--- config.mk ---
export PLATFORM = ihp-sg13g2
export DESIGN_NAME = bram_port_arbiter
export DESIGN_NICKNAME = d
export VERILOG_FILES = /design/src/rtl/bram_arb_pkg.sv /design/src/rtl/bram_port_arbiter_rr_arb2.sv /design/src/rtl/bram_port_arbiter.sv
export SDC_FILE = /design/constraint.sdc
export NUM_CORES = 1
export LEC_CHECK = 0
export ABC_AREA = 1
export BUFFER_PORTS_ARGS = -buffer_cell sg13g2_buf_4
export CAP_MARGIN = 20
export CORE_MARGIN = 20
export CORE_UTILIZATION = 35
export CTS_CLUSTER_DIAMETER = 100
export CTS_CLUSTER_SIZE = 6
export DETAILED_ROUTE_END_ITERATION = 10
export GPL_TIMING_DRIVEN = 1
export PLACE_DENSITY = 0.79
export SETUP_SLACK_MARGIN = 0.4
export SLEW_MARGIN = 5
export SYNTH_ARGS = -nofsm -noshare
export SYNTH_HDL_FRONTEND = slang
export SYNTH_SLANG_ARGS = --single-unit
--- constraint.sdc ---
create_clock -name clk -period 3.14 [get_ports clk]
set_input_delay 0 -clock clk [delete_from_list [all_inputs] [get_ports clk]]
set_output_delay 0 -clock clk [all_outputs]
set_load 0.01 [all_outputs]
--- src/rtl/bram_arb_pkg.sv ---
// Shared types for the BRAM port B arbiter: boot FSM states, response
// owner tags and the stall counter width.
package bram_arb_pkg;

  typedef enum logic [1:0] {
    ST_BOOT  = 2'd0,
    ST_FLUSH = 2'd1,
    ST_RUN   = 2'd2
  } arbState_t;

  typedef enum logic {
    OWNER_CPU = 1'b0,
    OWNER_LDR = 1'b1
  } owner_t;

  localparam int STALL_CNT_W = 16;

endpackage

--- src/rtl/bram_port_arbiter_rr_arb2.sv ---
// Two-way round-robin picker. On a tie the requester that did not win
// the previous grant wins; the loader counts as the last winner after
// reset, so the CPU takes the first tie.
module rr_arb2
  import bram_arb_pkg::*;
(
  input  logic clk,
  input  logic reset,
  input  logic enable,
  input  logic reqCpu,
  input  logic reqLdr,
  output logic gntCpu,
  output logic gntLdr
);

  owner_t lastWinner;

  // Pick a winner from the live requests and the last winner.
  always_comb begin
    gntCpu = 1'b0;
    gntLdr = 1'b0;
    if (enable) begin
      if (reqCpu && reqLdr) begin
        if (lastWinner == OWNER_LDR) begin
          gntCpu = 1'b1;
        end else begin
          gntLdr = 1'b1;
        end
      end else begin
        gntCpu = reqCpu;
        gntLdr = reqLdr;
      end
    end
  end

  // Remember who was granted most recently.
  always_ff @(posedge clk or negedge reset) begin
    if (!reset) begin
      lastWinner <= OWNER_LDR;
    end else if (gntCpu) begin
      lastWinner <= OWNER_CPU;
    end else if (gntLdr) begin
      lastWinner <= OWNER_LDR;
    end
  end

endmodule

--- src/rtl/bram_port_arbiter.sv ---
// Port B arbiter and boot sequencer for the shared instruction/data BRAM.
// The loader owns the port during boot; after a one-cycle flush the CPU
// and loader share it round-robin. Responses are tagged with their owner
// so the registered read data returns to the requester that issued it.
module bram_port_arbiter
  import bram_arb_pkg::*;
#(
  parameter int ADDR_WIDTH = 13,
  parameter int NUM_COL    = 4,
  parameter int COL_WIDTH  = 8,
  parameter int DATA_WIDTH = NUM_COL * COL_WIDTH
) (
  input  logic                   clk,
  input  logic                   reset,
  input  logic                   cpu_req,
  input  logic [NUM_COL-1:0]     cpu_we,
  input  logic [ADDR_WIDTH-1:0]  cpu_addr,
  input  logic [DATA_WIDTH-1:0]  cpu_wdata,
  output logic                   cpu_gnt,
  output logic                   cpu_rvalid,
  output logic [DATA_WIDTH-1:0]  cpu_rdata,
  input  logic                   ldr_req,
  input  logic [NUM_COL-1:0]     ldr_we,
  input  logic [ADDR_WIDTH-1:0]  ldr_addr,
  input  logic [DATA_WIDTH-1:0]  ldr_wdata,
  output logic                   ldr_gnt,
  output logic                   ldr_rvalid,
  output logic [DATA_WIDTH-1:0]  ldr_rdata,
  input  logic                   ldr_boot_done,
  output logic                   cpu_hold,
  output logic                   bram_en,
  output logic [NUM_COL-1:0]     bram_we,
  output logic [ADDR_WIDTH-1:0]  bram_addr,
  output logic [DATA_WIDTH-1:0]  bram_din,
  input  logic [DATA_WIDTH-1:0]  bram_dout,
  output logic [STALL_CNT_W-1:0] stall_cnt
);

  arbState_t state;
  arbState_t nextState;
  logic      arbCpuGnt;
  logic      arbLdrGnt;
  logic      respValid;
  owner_t    respOwner;

  rr_arb2 uArb (
    .clk    (clk),
    .reset  (reset),
    .enable (state == ST_RUN),
    .reqCpu (cpu_req),
    .reqLdr (ldr_req),
    .gntCpu (arbCpuGnt),
    .gntLdr (arbLdrGnt)
  );

  // Boot sequencer state register.
  always_ff @(posedge clk or negedge reset) begin
    if (!reset) begin
      state <= ST_BOOT;
    end else begin
      state <= nextState;
    end
  end

  // Next state, grants and CPU hold; grants are forced low while reset is asserted.
  always_comb begin
    nextState = state;
    cpu_gnt   = 1'b0;
    ldr_gnt   = 1'b0;
    cpu_hold  = (state != ST_RUN);
    case (state)
      ST_BOOT: begin
        ldr_gnt = ldr_req & reset;
        if (ldr_boot_done) begin
          nextState = ST_FLUSH;
        end
      end
      ST_FLUSH: begin
        nextState = ST_RUN;
      end
      ST_RUN: begin
        cpu_gnt = arbCpuGnt & reset;
        ldr_gnt = arbLdrGnt & reset;
      end
      default: begin
        nextState = ST_BOOT;
      end
    endcase
  end

  // Steer the granted requester onto BRAM port B, all zeros when idle.
  always_comb begin
    bram_en   = cpu_gnt | ldr_gnt;
    bram_we   = '0;
    bram_addr = '0;
    bram_din  = '0;
    if (cpu_gnt) begin
      bram_we   = cpu_we;
      bram_addr = cpu_addr;
      bram_din  = cpu_wdata;
    end else if (ldr_gnt) begin
      bram_we   = ldr_we;
      bram_addr = ldr_addr;
      bram_din  = ldr_wdata;
    end
  end

  // Tag each granted access so its response returns to the right requester.
  always_ff @(posedge clk or negedge reset) begin
    if (!reset) begin
      respValid <= 1'b0;
      respOwner <= OWNER_CPU;
    end else begin
      respValid <= cpu_gnt | ldr_gnt;
      respOwner <= ldr_gnt ? OWNER_LDR : OWNER_CPU;
    end
  end

  assign cpu_rvalid = respValid & (respOwner == OWNER_CPU);
  assign ldr_rvalid = respValid & (respOwner == OWNER_LDR);
  assign cpu_rdata  = bram_dout;
  assign ldr_rdata  = bram_dout;

  // Count RUN cycles in which the CPU asked for the port and was refused.
  always_ff @(posedge clk or negedge reset) begin
    if (!reset) begin
      stall_cnt <= '0;
    end else if ((state == ST_RUN) && cpu_req && !cpu_gnt && (stall_cnt != '1)) begin
      stall_cnt <= stall_cnt + STALL_CNT_W'(1);
    end
  end

endmodule
==> run summary, run 1 <==
Outcome = completed
Post-synthesis instance area = 3669 um2
DRT iter0 DRCs = 108
TAP cells = 0
Max_cap viols = 0
Design area = 5853 um2
Metal2 Wirelength = 5197 um
TritonCTS clock tree = built
# diodes = 0
Die Wd = 142.4 um
Num Clock Sinks = 21
# fillers = 568
DP HPWL = 10990 um
H-tree level count = 2
Wire per inst = 25.13 um
Fin Clk Skew = 0.003996 ns
DR WL Metal4 = 45 um
Number of gates resized after CTS = 0
CP Cell Sequence = nand2_2 > nor3_2 > nand4_1 > nor3_2 > nand3_1 > nor3_2 > nand3_1 > nand2_2 > buf_1 > nand2_2 > nand2_1
Commonest non-fill, non-tap cell in the layout = buf_4
Clk Latency, worst-skew pair = 0.19 ns
Final setup viols = 0
Postcts setup bufs = 0
Worst Hold End = ldr_rdata[23]
Final Hold Violating Endpoints = 0
Switching pwr = 269.9 uW
CP max FO = 8
Post-Place Cell Area = 5748 um2
Vias in the first global route = 2493
GR Metal3 Demand/Resource = 16.61%
Synth Register Bits = 21
Total track usage = 8.314%
Vias per cell = 4.749
Worst VDD drop = 1.887 mV
Critical Path Max Stage Delay = 0.25 ns
Dominant synthesized flop cell = dfrbpq_1
Net Count, Synth = 496
Routability cong. = 0.6823
Grt peak-use layer = Metal3
Critical path type = flop to flop
Max-fanout violation count = 0
Die area = 20270 um2
GRT overflow = 0
# IOs = 270
GRT Metal4 Usage = 0.07018%
Layout cell share with drive strength beyond 1 = 39.71%
HP Class = input port to primary output
Slew at the pin closest to its max-slew limit = 0.2839 ns
Internal = 695.4 uW
CTS root buf = buf_4
Setup TNS = 0 ns
CP Launch Type = flop
Clock Path Buffers = 2
Reg area = 1029 um2
FMAX = 461.1 MHz
Final Max Slew Viols = 0
Slowest CP cell = dfrbpq_1
Combinational power share = 42.0%
Clk pwr share = 12.5%
Sw frac = 27.95%
Global-route wire length before repair = 18010 um
CTS Buf Count = 5
Endpoint class of the critical path = flop
Yosys warnings = 1
Crit Reg-Reg Startpoint = stall_cnt[0]
Power Dens Cells = 165.0 nW/um2
R2r endpoint = stall_cnt[5]
Post-layout nets = 620
Most frequent cells in the layout = buf_4, nand2_1, inv_1
Die Y = 142.4 um
Starting Density = 36.68%
Unrepaired setup endpoints after global routing = false
Worst endpoint required time = 3.21 ns
Minimum clock period = 2.169 ns
Metal3 WL = 6970 um
Worst-path clk slew = 0.04 ns
Rel. slew slack = 88.68%
Largest net degree at the start of global routing = 9
Global-route Metal2 utilization = 16.42%
Multi-input logic area = 1686 um2
Hold_sp = bram_dout[23]
Antenna violations before repair = 0
Vias = 2308
Placeable core area = 10000 um2
CP Data Arrival Time = 2.24 ns
Register-to-Register Path Depth = 11
Reg power frac = 45.5%
DRT antenna net count = 0
Area delta synth->final = 59.54%
WL final = 12210 um
Hold Path Depth = 0
Leak = 311.2 nW
Drt drc = 0
Buffers on Ports = 173
Tcrit/Tclk final = 69.07%
Rows = 26
FF-to-FF setup slack = 0.97 ns
Hold-fix buffers, CTS = 1
Synth unique cells = 19
Register area share after synthesis = 28.04%
Initial DRT Pass Iterations = 4
Synth Instances = 361
Syn Area/Cell = 10.16 um2
power groups by stage:
stage | Sequential [mW] | Combinational, mW | Clock [mW]
final | 0.439 | 0.405 | 0.121
after global routing | 0.443 | 0.442 | 0.137
after CTS | 0.439 | 0.410 | 0.124
after detailed placement | 0.443 | 0.407 | 0
after global placement | 0.441 | 0.402 | 0
after floorplan | 0.442 | 0.184 | 0
worst max-delay path by stage:
| stage | slack (ns) | cells after the start | end | start |
|---|---|---|---|---|
| final | 0.97 | 11 | stall_cnt[5] | stall_cnt[0] |
| after floorplan | 1.47 | 11 | stall_cnt[0] | stall_cnt[0] |
| after detailed placement | 0.99 | 11 | stall_cnt[5] | stall_cnt[0] |
| after global placement | 1.11 | 11 | stall_cnt[2] | stall_cnt[0] |
| after CTS | 0.97 | 11 | stall_cnt[5] | stall_cnt[0] |
| after global routing | 0.70 | 11 | stall_cnt[5] | stall_cnt[0] |
Yosys cell counts, types with 3 or more instances:
| master | instances | area, um2 |
|---|---|---|
| nand2_2 | 12 | 130.6 |
| inv_1 | 68 | 370.1 |
| dfrbpq_1 | 21 | 1029 |
| o21ai_1 | 52 | 471.7 |
| a21oi_1 | 4 | 36.29 |
| nor3_2 | 3 | 48.99 |
| buf_1 | 76 | 551.6 |
| xnor2_1 | 4 | 58.06 |
| nor2_1 | 9 | 65.32 |
| nor2b_1 | 6 | 54.43 |
| nand2_1 | 81 | 587.9 |
| nand3_1 | 16 | 145.2 |
| xor2_1 | 3 | 43.55 |
area by class of cell:
type,count,area share (%)
clock inverters,3,0.2790
clock buffers,5,1.240
flip-flops and latches,21,17.58
multi-input cells,194,28.80
inverters,68,6.324
repair buffers,195,45.78
metrics by stage:
step           hold WS [ns]  utilization [%]  power [mW]  std cells  setup WS (ns)
6_report         0.00001107            58.53      0.9657        486         0.9711
5_1_grt           0.0001001            58.53       1.023        486         0.6983
4_1_cts          0.00005435            58.53      0.9730        486         0.9703
3_5_place_dp     0.00005435            57.47      0.8505        477         0.9891
3_3_place_gp     0.00005435            57.47      0.8427        477          1.112
2_1_floorplan       0.06692                -      0.6260        361          1.472
layer usage:
metal,share of wire (%),vias up
Metal3,57,15
Metal2,43,1002
Metal5,0,-
Metal4,0.37,0
Metal1,-,1291
sequential cells by signal, summed over array words and instances (netlist names):
register / flops
respValid: 1
uArb.lastWinner: 1
stall_cnt: 16
state: 2
respOwner: 1
cell families (layout without fill, tap and decap cells):
kind of cell | count (synthesis) | in the layout | share of synthesized area [%]
flops | 21 | 21 | 28.04
simple gates | 130 | 130 | 29.03
compound gates | 57 | 57 | 14.14
xor+xnor | 7 | 7 | 2.770
buf+inv | 146 | 271 | 26.01
critical path, delay by kind of cell, from the launching register on:
kind | cells | cell delay, ns
DFF | 1 | 0.25
buffers and inverters | 1 | 0.25
and+or+nand+nor | 10 | 1.55
No activity file was read; power rests on OpenSTA's default activity.
==> inputs of run 2 (changes only) <==
clock period = 2.15 ns   (was 3.14 ns; I/O delays follow)
==> run 2 against run 1 <==
  * Cell area up 1.9%
  * Sequential cell count stayed put
  * Largest power group unchanged
  * Sequential power is 47% higher
  * Critical endpoint is now stall_cnt[7]
  * Critical path depth stayed put
  * Maximum frequency increased by 38%
  * Clock power rose by 44%
  * Setup slack worse by 0.39 ns
  * Clock-buffer cell count unchanged
  * Sequential share of layout area shrank 0.23 points
==> run summary, run 2 (synthesis results as in run 1) <==
Outcome = completed
Largest reg by FF count = stall_cnt
Power Dens Cells = 237.2 nW/um2 (+44%)
Final setup viols = 0 (unchanged)
Endpoint class of the critical path = flop
Vias = 2408 (+4.3%)
Die Wd = 142.4 um (unchanged)
Initial DRT Pass Iterations = 4 (unchanged)
CP max FO = 8 (unchanged)
Layout cell share with drive strength beyond 1 = 41.21% (+1.5 points)
Die Y = 142.4 um (unchanged)
Grt peak-use layer = Metal3
CP Launch Type = flop
FF-to-FF setup slack = 0.58 ns (-0.39 ns)
DRT iter0 DRCs = 90 (-17%)
Antenna violations before repair = 0 (unchanged)
Non-Filler Instances = 495 (+1.9%)
Final Max Slew Viols = 0 (unchanged)
Leak = 306.5 nW (-1.5%)
WL final = 12370 um (+1.3%)
FMAX = 636.6 MHz (+38%)
CTS Buf Count = 5 (unchanged)
Setup TNS = 0 ns (unchanged)
Final hold slack = 0.00001107 ns (unchanged)
HP Class = input port to primary output
Commonest non-fill, non-tap cell in the layout = buf_4
Final Core Density = 59.63% (+1.1 points)
Design area = 5964 um2 (+1.9%)
Worst-path clk slew = 0.04 ns (about the same)
Top Registers = stall_cnt (16), state (2)
CTS root buf = buf_4
Rows = 26 (unchanged)
Internal = 1.028 mW (+48%)
Placement Setup Slack = 0.1904 ns (-0.7988 ns)
Minimum clock period = 1.571 ns (-0.5980 ns)
Drt drc = 0 (unchanged)
Max-fanout violation count = 0 (unchanged)
Placeable core area = 10000 um2 (unchanged)
Global-route Metal2 utilization = 16.28% (-0.14 points)
Slew at the pin closest to its max-slew limit = 0.2397 ns (-0.04426 ns)
GRT overflow = 0 (unchanged)
Vias per cell = 4.865 (+2.4%)
Clk Latency, worst-skew pair = 0.19 ns (about the same)
H-tree level count = 2 (unchanged)
Wire per inst = 25.00 um (-0.53%)
Reg power frac = 45.6% (about the same)
GR Metal3 Demand/Resource = 16.77% (+0.16 points)
Total track usage = 8.329% (+0.015 points)
TritonCTS clock tree = built
Rel. slew slack = 90.44% (+1.8 points)
Largest net degree at the start of global routing = 9 (unchanged)
Area delta synth->final = 62.56%
Global-route wire length before repair = 18040 um (+0.16%)
TAP cells = 0 (unchanged)
Number of flip-flops in the largest register = 16 (unchanged)
Setup ws final = 0.5791 ns (-0.3920 ns)
Worst VDD drop = 2.576 mV (+36%)
Clock Path Buffers = 2 (unchanged)
Tcrit/Tclk final = 73.07% (+4.0 points)
Unrepaired setup endpoints after global routing = false
Routability cong. = 0.6556 (-3.9%)
Starting Density = 36.68% (unchanged)
Placed cell count = 479 (+0.42%)
# diodes = 0 (unchanged)
Vias in the first global route = 2526 (+1.3%)
Clk pwr share = 12.3% (-0.2 points)
DP HPWL = 10930 um (-0.55%)
DRT antenna net count = 0 (unchanged)
Max_cap viols = 0 (unchanged)
Combinational power share = 42.1% (about the same)
Final Hold Violating Endpoints = 0 (unchanged)
Fin Clk Skew = 0.002657 ns (-0.001339 ns)
# IOs = 270 (unchanged)
Die area = 20270 um2 (unchanged)
Buffers on Ports = 173 (unchanged)
Switching pwr = 386.3 uW (+43%)
Post-layout nets = 629 (+1.5%)
Most frequent cells in the layout = buf_4, nand2_1, inv_1
Final Power = 1.415 mW (+47%)
Worst endpoint required time = 2.23 ns (-0.98 ns)
Num Clock Sinks = 21 (unchanged)
Critical path type = flop to flop
CP Data Arrival Time = 1.65 ns (-0.59 ns)
GRT Metal4 Usage = 0.07018% (unchanged)
Post-Place Cell Area = 5764 um2 (+0.28%)
Sw frac = 27.30% (-0.65 points)
run 2: per-layer routing:
| metal | routed length, um | share of wire [%] |
|---|---|---|
| Metal5 | 0 | 0 |
| Metal3 | 7013 | 57 |
| Metal4 | 249 | 2.0 |
| Metal2 | 5111 | 41 |
run 2: critical path, cell delays in order (launching register included):
cell and delay [ns]:
dfrbpq_2 0.22, nand2_2 0.09, nor3_2 0.11, nand4_1 0.16, nor3_2 0.12, nand3_1 0.13
nor3_2 0.12, nand3_1 0.14, buf_2 0.13, buf_2 0.12, nand3_1 0.06, nand2_1 0.06
run 2: power by group through the flow:
stage               Combinational [mW]  Sequential, mW  Clock (mW)
finish                           0.596           0.645       0.174
global placement                 0.587           0.644           0
CTS                              0.597           0.642       0.180
detailed placement               0.593           0.649           0
global route                     0.654           0.653       0.197
floorplan                        0.268           0.646           0
run 2: worst paths after layout:
kind | to | cells after the start | start
max in group asynchronous | stall_cnt[0] | 2 | reset
setup reg to reg | stall_cnt[7] | 11 | stall_cnt[0]
hold / removal | ldr_rdata[23] | 0 | bram_dout[23]
hold reg to reg | state[1] | 1 | state[1]
setup / recovery | stall_cnt[7] | 11 | stall_cnt[0]
min in group asynchronous | stall_cnt[5] | 2 | reset
run 2: area by class of cell:
| class | instances | area [um2] |
|---|---|---|
| fill | 560 | 4037 |
| timing repair buffer | 204 | 2781 |
| multi-input combinational | 194 | 1689 |
| sequential | 21 | 1034 |
| inverter | 68 | 370.1 |
| clock buffer | 5 | 72.58 |
| clock inverter | 3 | 16.33 |
run 2: what timing repair did:
action,4_1_cts,5_1_grt
endpoints found under the hold margin,1,2
hold buffers,1,2
endpoints found under the setup margin,15,26
setup buffers,4,1
pin swaps,4,4
gates resized for setup,0,11
==> inputs of run 3 (changes only) <==
CORE_UTILIZATION = 33   (was 35)
PLACE_DENSITY = 0.78   (was 0.79)
clock period = 1.3 ns   (was 2.15 ns; I/O delays follow)
==> run 3 against run 2 <==
  * The run now ends with setup timing unresolved
  * Non-clock buffer count is 62 higher
  * Clock skew rose by 0.0020 ns
  * Highest routed layer is now Metal5
  * Sequential power rose by 63%
  * Largest cell class unchanged
  * Register-to-register slack worse by 0.68 ns
  * Final cell count increased by 13%
  * Core utilization grew 10 points
  * Cell area increased by 25%
  * Clock power is 72% higher
  * Sequential cell count unchanged
  * Maximum frequency is 12% higher
  * Global-route usage increased by 0.61 points
  * Critical path depth unchanged
==> run summary, run 3 (synthesis results as in run 1) <==
Final hold slack = 0.00001342 ns (+0.000002353 ns)
Critical path type = flop to flop
# IOs = 270 (unchanged)
Multi-input logic area = 1909 um2 (+13%)
Die area = 21150 um2 (+4.3%)
Placeable core area = 10730 um2 (+7.3%)
Failing checks = setup timing
Top Registers = stall_cnt (16), state (2)
Final Hold Violating Endpoints = 0 (unchanged)
Unrepaired setup endpoints after global routing = true
Layout cell share with drive strength beyond 1 = 56.55% (+15 points)
FMAX = 713.2 MHz (+12%)
Antenna violations before repair = 0 (unchanged)
Final Max Slew Viols = 0 (unchanged)
Max_cap viols = 0 (unchanged)
Largest reg by FF count = stall_cnt
Crit Reg-Reg Startpoint = stall_cnt[0]
Vias per cell = 5.059 (+4.0%)
Placement Setup Slack = -0.08315 ns (-0.2735 ns)
Fin Clk Skew = 0.004619 ns (+0.001962 ns)
Sw frac = 28.67% (+1.4 points)
TAP cells = 0 (unchanged)
Die Y = 145.4 um (+2.1%)
CP top delay family = simple AND/OR/NAND/NOR gates
Rel. slew slack = 90.92% (+0.47 points)
Power Dens Cells = 411.2 nW/um2 (+73%)
# fillers = 487 (-13%)
Slew at the pin closest to its max-slew limit = 0.2278 ns (-0.01188 ns)
Critical Path Max Stage Delay = 0.19 ns (-0.03 ns)
Vias in the first global route = 2874 (+14%)
CP Cell Sequence = nand2_2 > nor3_2 > nand4_1 > nor3_2 > nand3_1 > nor3_2 > nand3_1 > buf_2 > buf_4 > nand3_1 > nand2_1
Num Clock Sinks = 21 (unchanged)
Setup ws final = -0.1021 ns (-0.6812 ns)
Final Core Density = 69.64% (+10 points)
# diodes = 0 (unchanged)
Placed cell count = 501 (+4.6%)
Commonest non-fill, non-tap cell in the layout = buf_4
Die Wd = 145.4 um (+2.1%)
Total track usage = 8.939% (+0.61 points)
DP HPWL = 11380 um (+4.1%)
Post-layout nets = 691 (+9.9%)
Drt drc = 0 (unchanged)
Routability cong. = 0.6674 (+1.8%)
Wire per inst = 26.05 um (+4.2%)
Setup TNS = -1.196 ns (-1.196 ns)
Critical path startpoint = stall_cnt[0]
Reg area = 1038 um2 (+0.35%)
Worst VDD drop = 4.959 mV (+93%)
Outcome = finished, violations left
Area delta synth->final = 103.7%
Buffers on Ports = 173 (unchanged)
Switching pwr = 880.6 uW (+130%)
Vias = 2818 (+17%)
TritonCTS clock tree = built
CP Launch Type = flop
Worst endpoint required time = 1.37 ns (-0.86 ns)
Endpoint class of the critical path = flop
Internal = 2.191 mW (+110%)
Tcrit/Tclk final = 107.9% (+35 points)
Non-Filler Instances = 557 (+13%)
WL final = 14510 um (+17%)
H-tree level count = 2 (unchanged)
Final setup viols = 16 (+16)
Clk pwr share = 9.7% (-2.6 points)
GRT overflow = 0 (unchanged)
Max-fanout violation count = 0 (unchanged)
CTS Buf Count = 5 (unchanged)
Leak = 302.1 nW (-1.4%)
Number of buffers and inverters on the critical path = 2 (unchanged)
HP Class = input port to primary output
CP Data Arrival Time = 1.47 ns (-0.18 ns)
Slowest CP cell = dfrbpq_2
Most frequent cells in the layout = buf_4, nand2_2, inv_1
Clock Path Buffers = 2 (unchanged)
Worst-path clk slew = 0.04 ns (about the same)
Clk Latency, worst-skew pair = 0.19 ns (about the same)
Global-route wire length before repair = 21090 um (+17%)
Minimum clock period = 1.402 ns (-0.1688 ns)
CTS root buf = buf_4
Hold_sp = bram_dout[30]
Starting Density = 34.20% (-2.5 points)
DRT antenna net count = 0 (unchanged)
Initial DRT Pass Iterations = 4 (unchanged)
Number of flip-flops in the largest register = 16 (unchanged)
Largest net degree at the start of global routing = 9 (unchanged)
Reg power frac = 34.3% (-11 points)
Rows = 27 (+3.8%)
CP max FO = 5 (-3)
DRT iter0 DRCs = 150 (+67%)
Combinational power share = 56.0% (+14 points)
==> run 3: cell types whose count changed in the layout (fill, tap and decap cells not counted), moves of 3 or more <==
cell,before,now
inv_2,0,4
buf_2,6,24
nand2_1,81,24
inv_1,71,64
buf_4,179,176
buf_16,0,17
nand2_2,12,69
buf_8,0,10
buf_1,21,43
==> run 3: final cells by class <==
cell class / instances / area share [%]
Sequential cell: 21 / 13.89
Clock buffer: 5 / 0.9713
Clock inverter: 3 / 0.2186
Multi-Input combinational cell: 194 / 25.55
Timing Repair Buffer: 266 / 54.01
Inverter: 68 / 5.367
==> run 3: what timing repair did <==
item	4_1_cts	5_1_grt
endpoints found under the hold margin	1	0
pin swaps	8	9
resized for setup	122	30
hold buffers	1	0
setup buffers	36	11
endpoints found under the setup margin	70	73
==> run 3: worst paths after layout <==
kind                            endpoint  slack, ns  cells past startpoint
max reg2reg                stall_cnt[10]      -0.10                     11
max in group asynchronous      respOwner       0.54                      4
min                        cpu_rdata[30]    0.00001                      0
min reg2reg                 stall_cnt[8]       0.31                      2
max                        stall_cnt[10]      -0.10                     11
min in group asynchronous       state[0]       0.23                      2
==> run 3: power by group through the flow <==
stage	Clock (mW)	Sequential (mW)	Combinational [mW]
floorplan	0	1.08	0.457
global placement	0	1.05	1.08
detailed placement	0	1.05	1.12
CTS	0.306	1.05	1.55
global route	0.330	1.06	1.83
finish	0.299	1.05	1.72
==> run 3: stage by stage <==
| stage | total power [mW] | cell area, um2 |
|---|---|---|
| global placement | 2.133 | 6049 |
| floorplan | 1.535 | 3707 |
| global route | 3.216 | 7472 |
| detailed placement | 2.169 | 6049 |
| CTS | 2.905 | 7227 |
| finish | 3.072 | 7472 |
==> run 3: routing by layer <==
metal	routed length, um	vias to the layer above	share of wire (%)	global-route usage (%)
Metal1	-	1436	-	-
Metal2	7220	1299	50	21.27
Metal3	6891	79	47	15.19
Metal4	382	4	2.6	0
Metal5	14	-	0.096	0
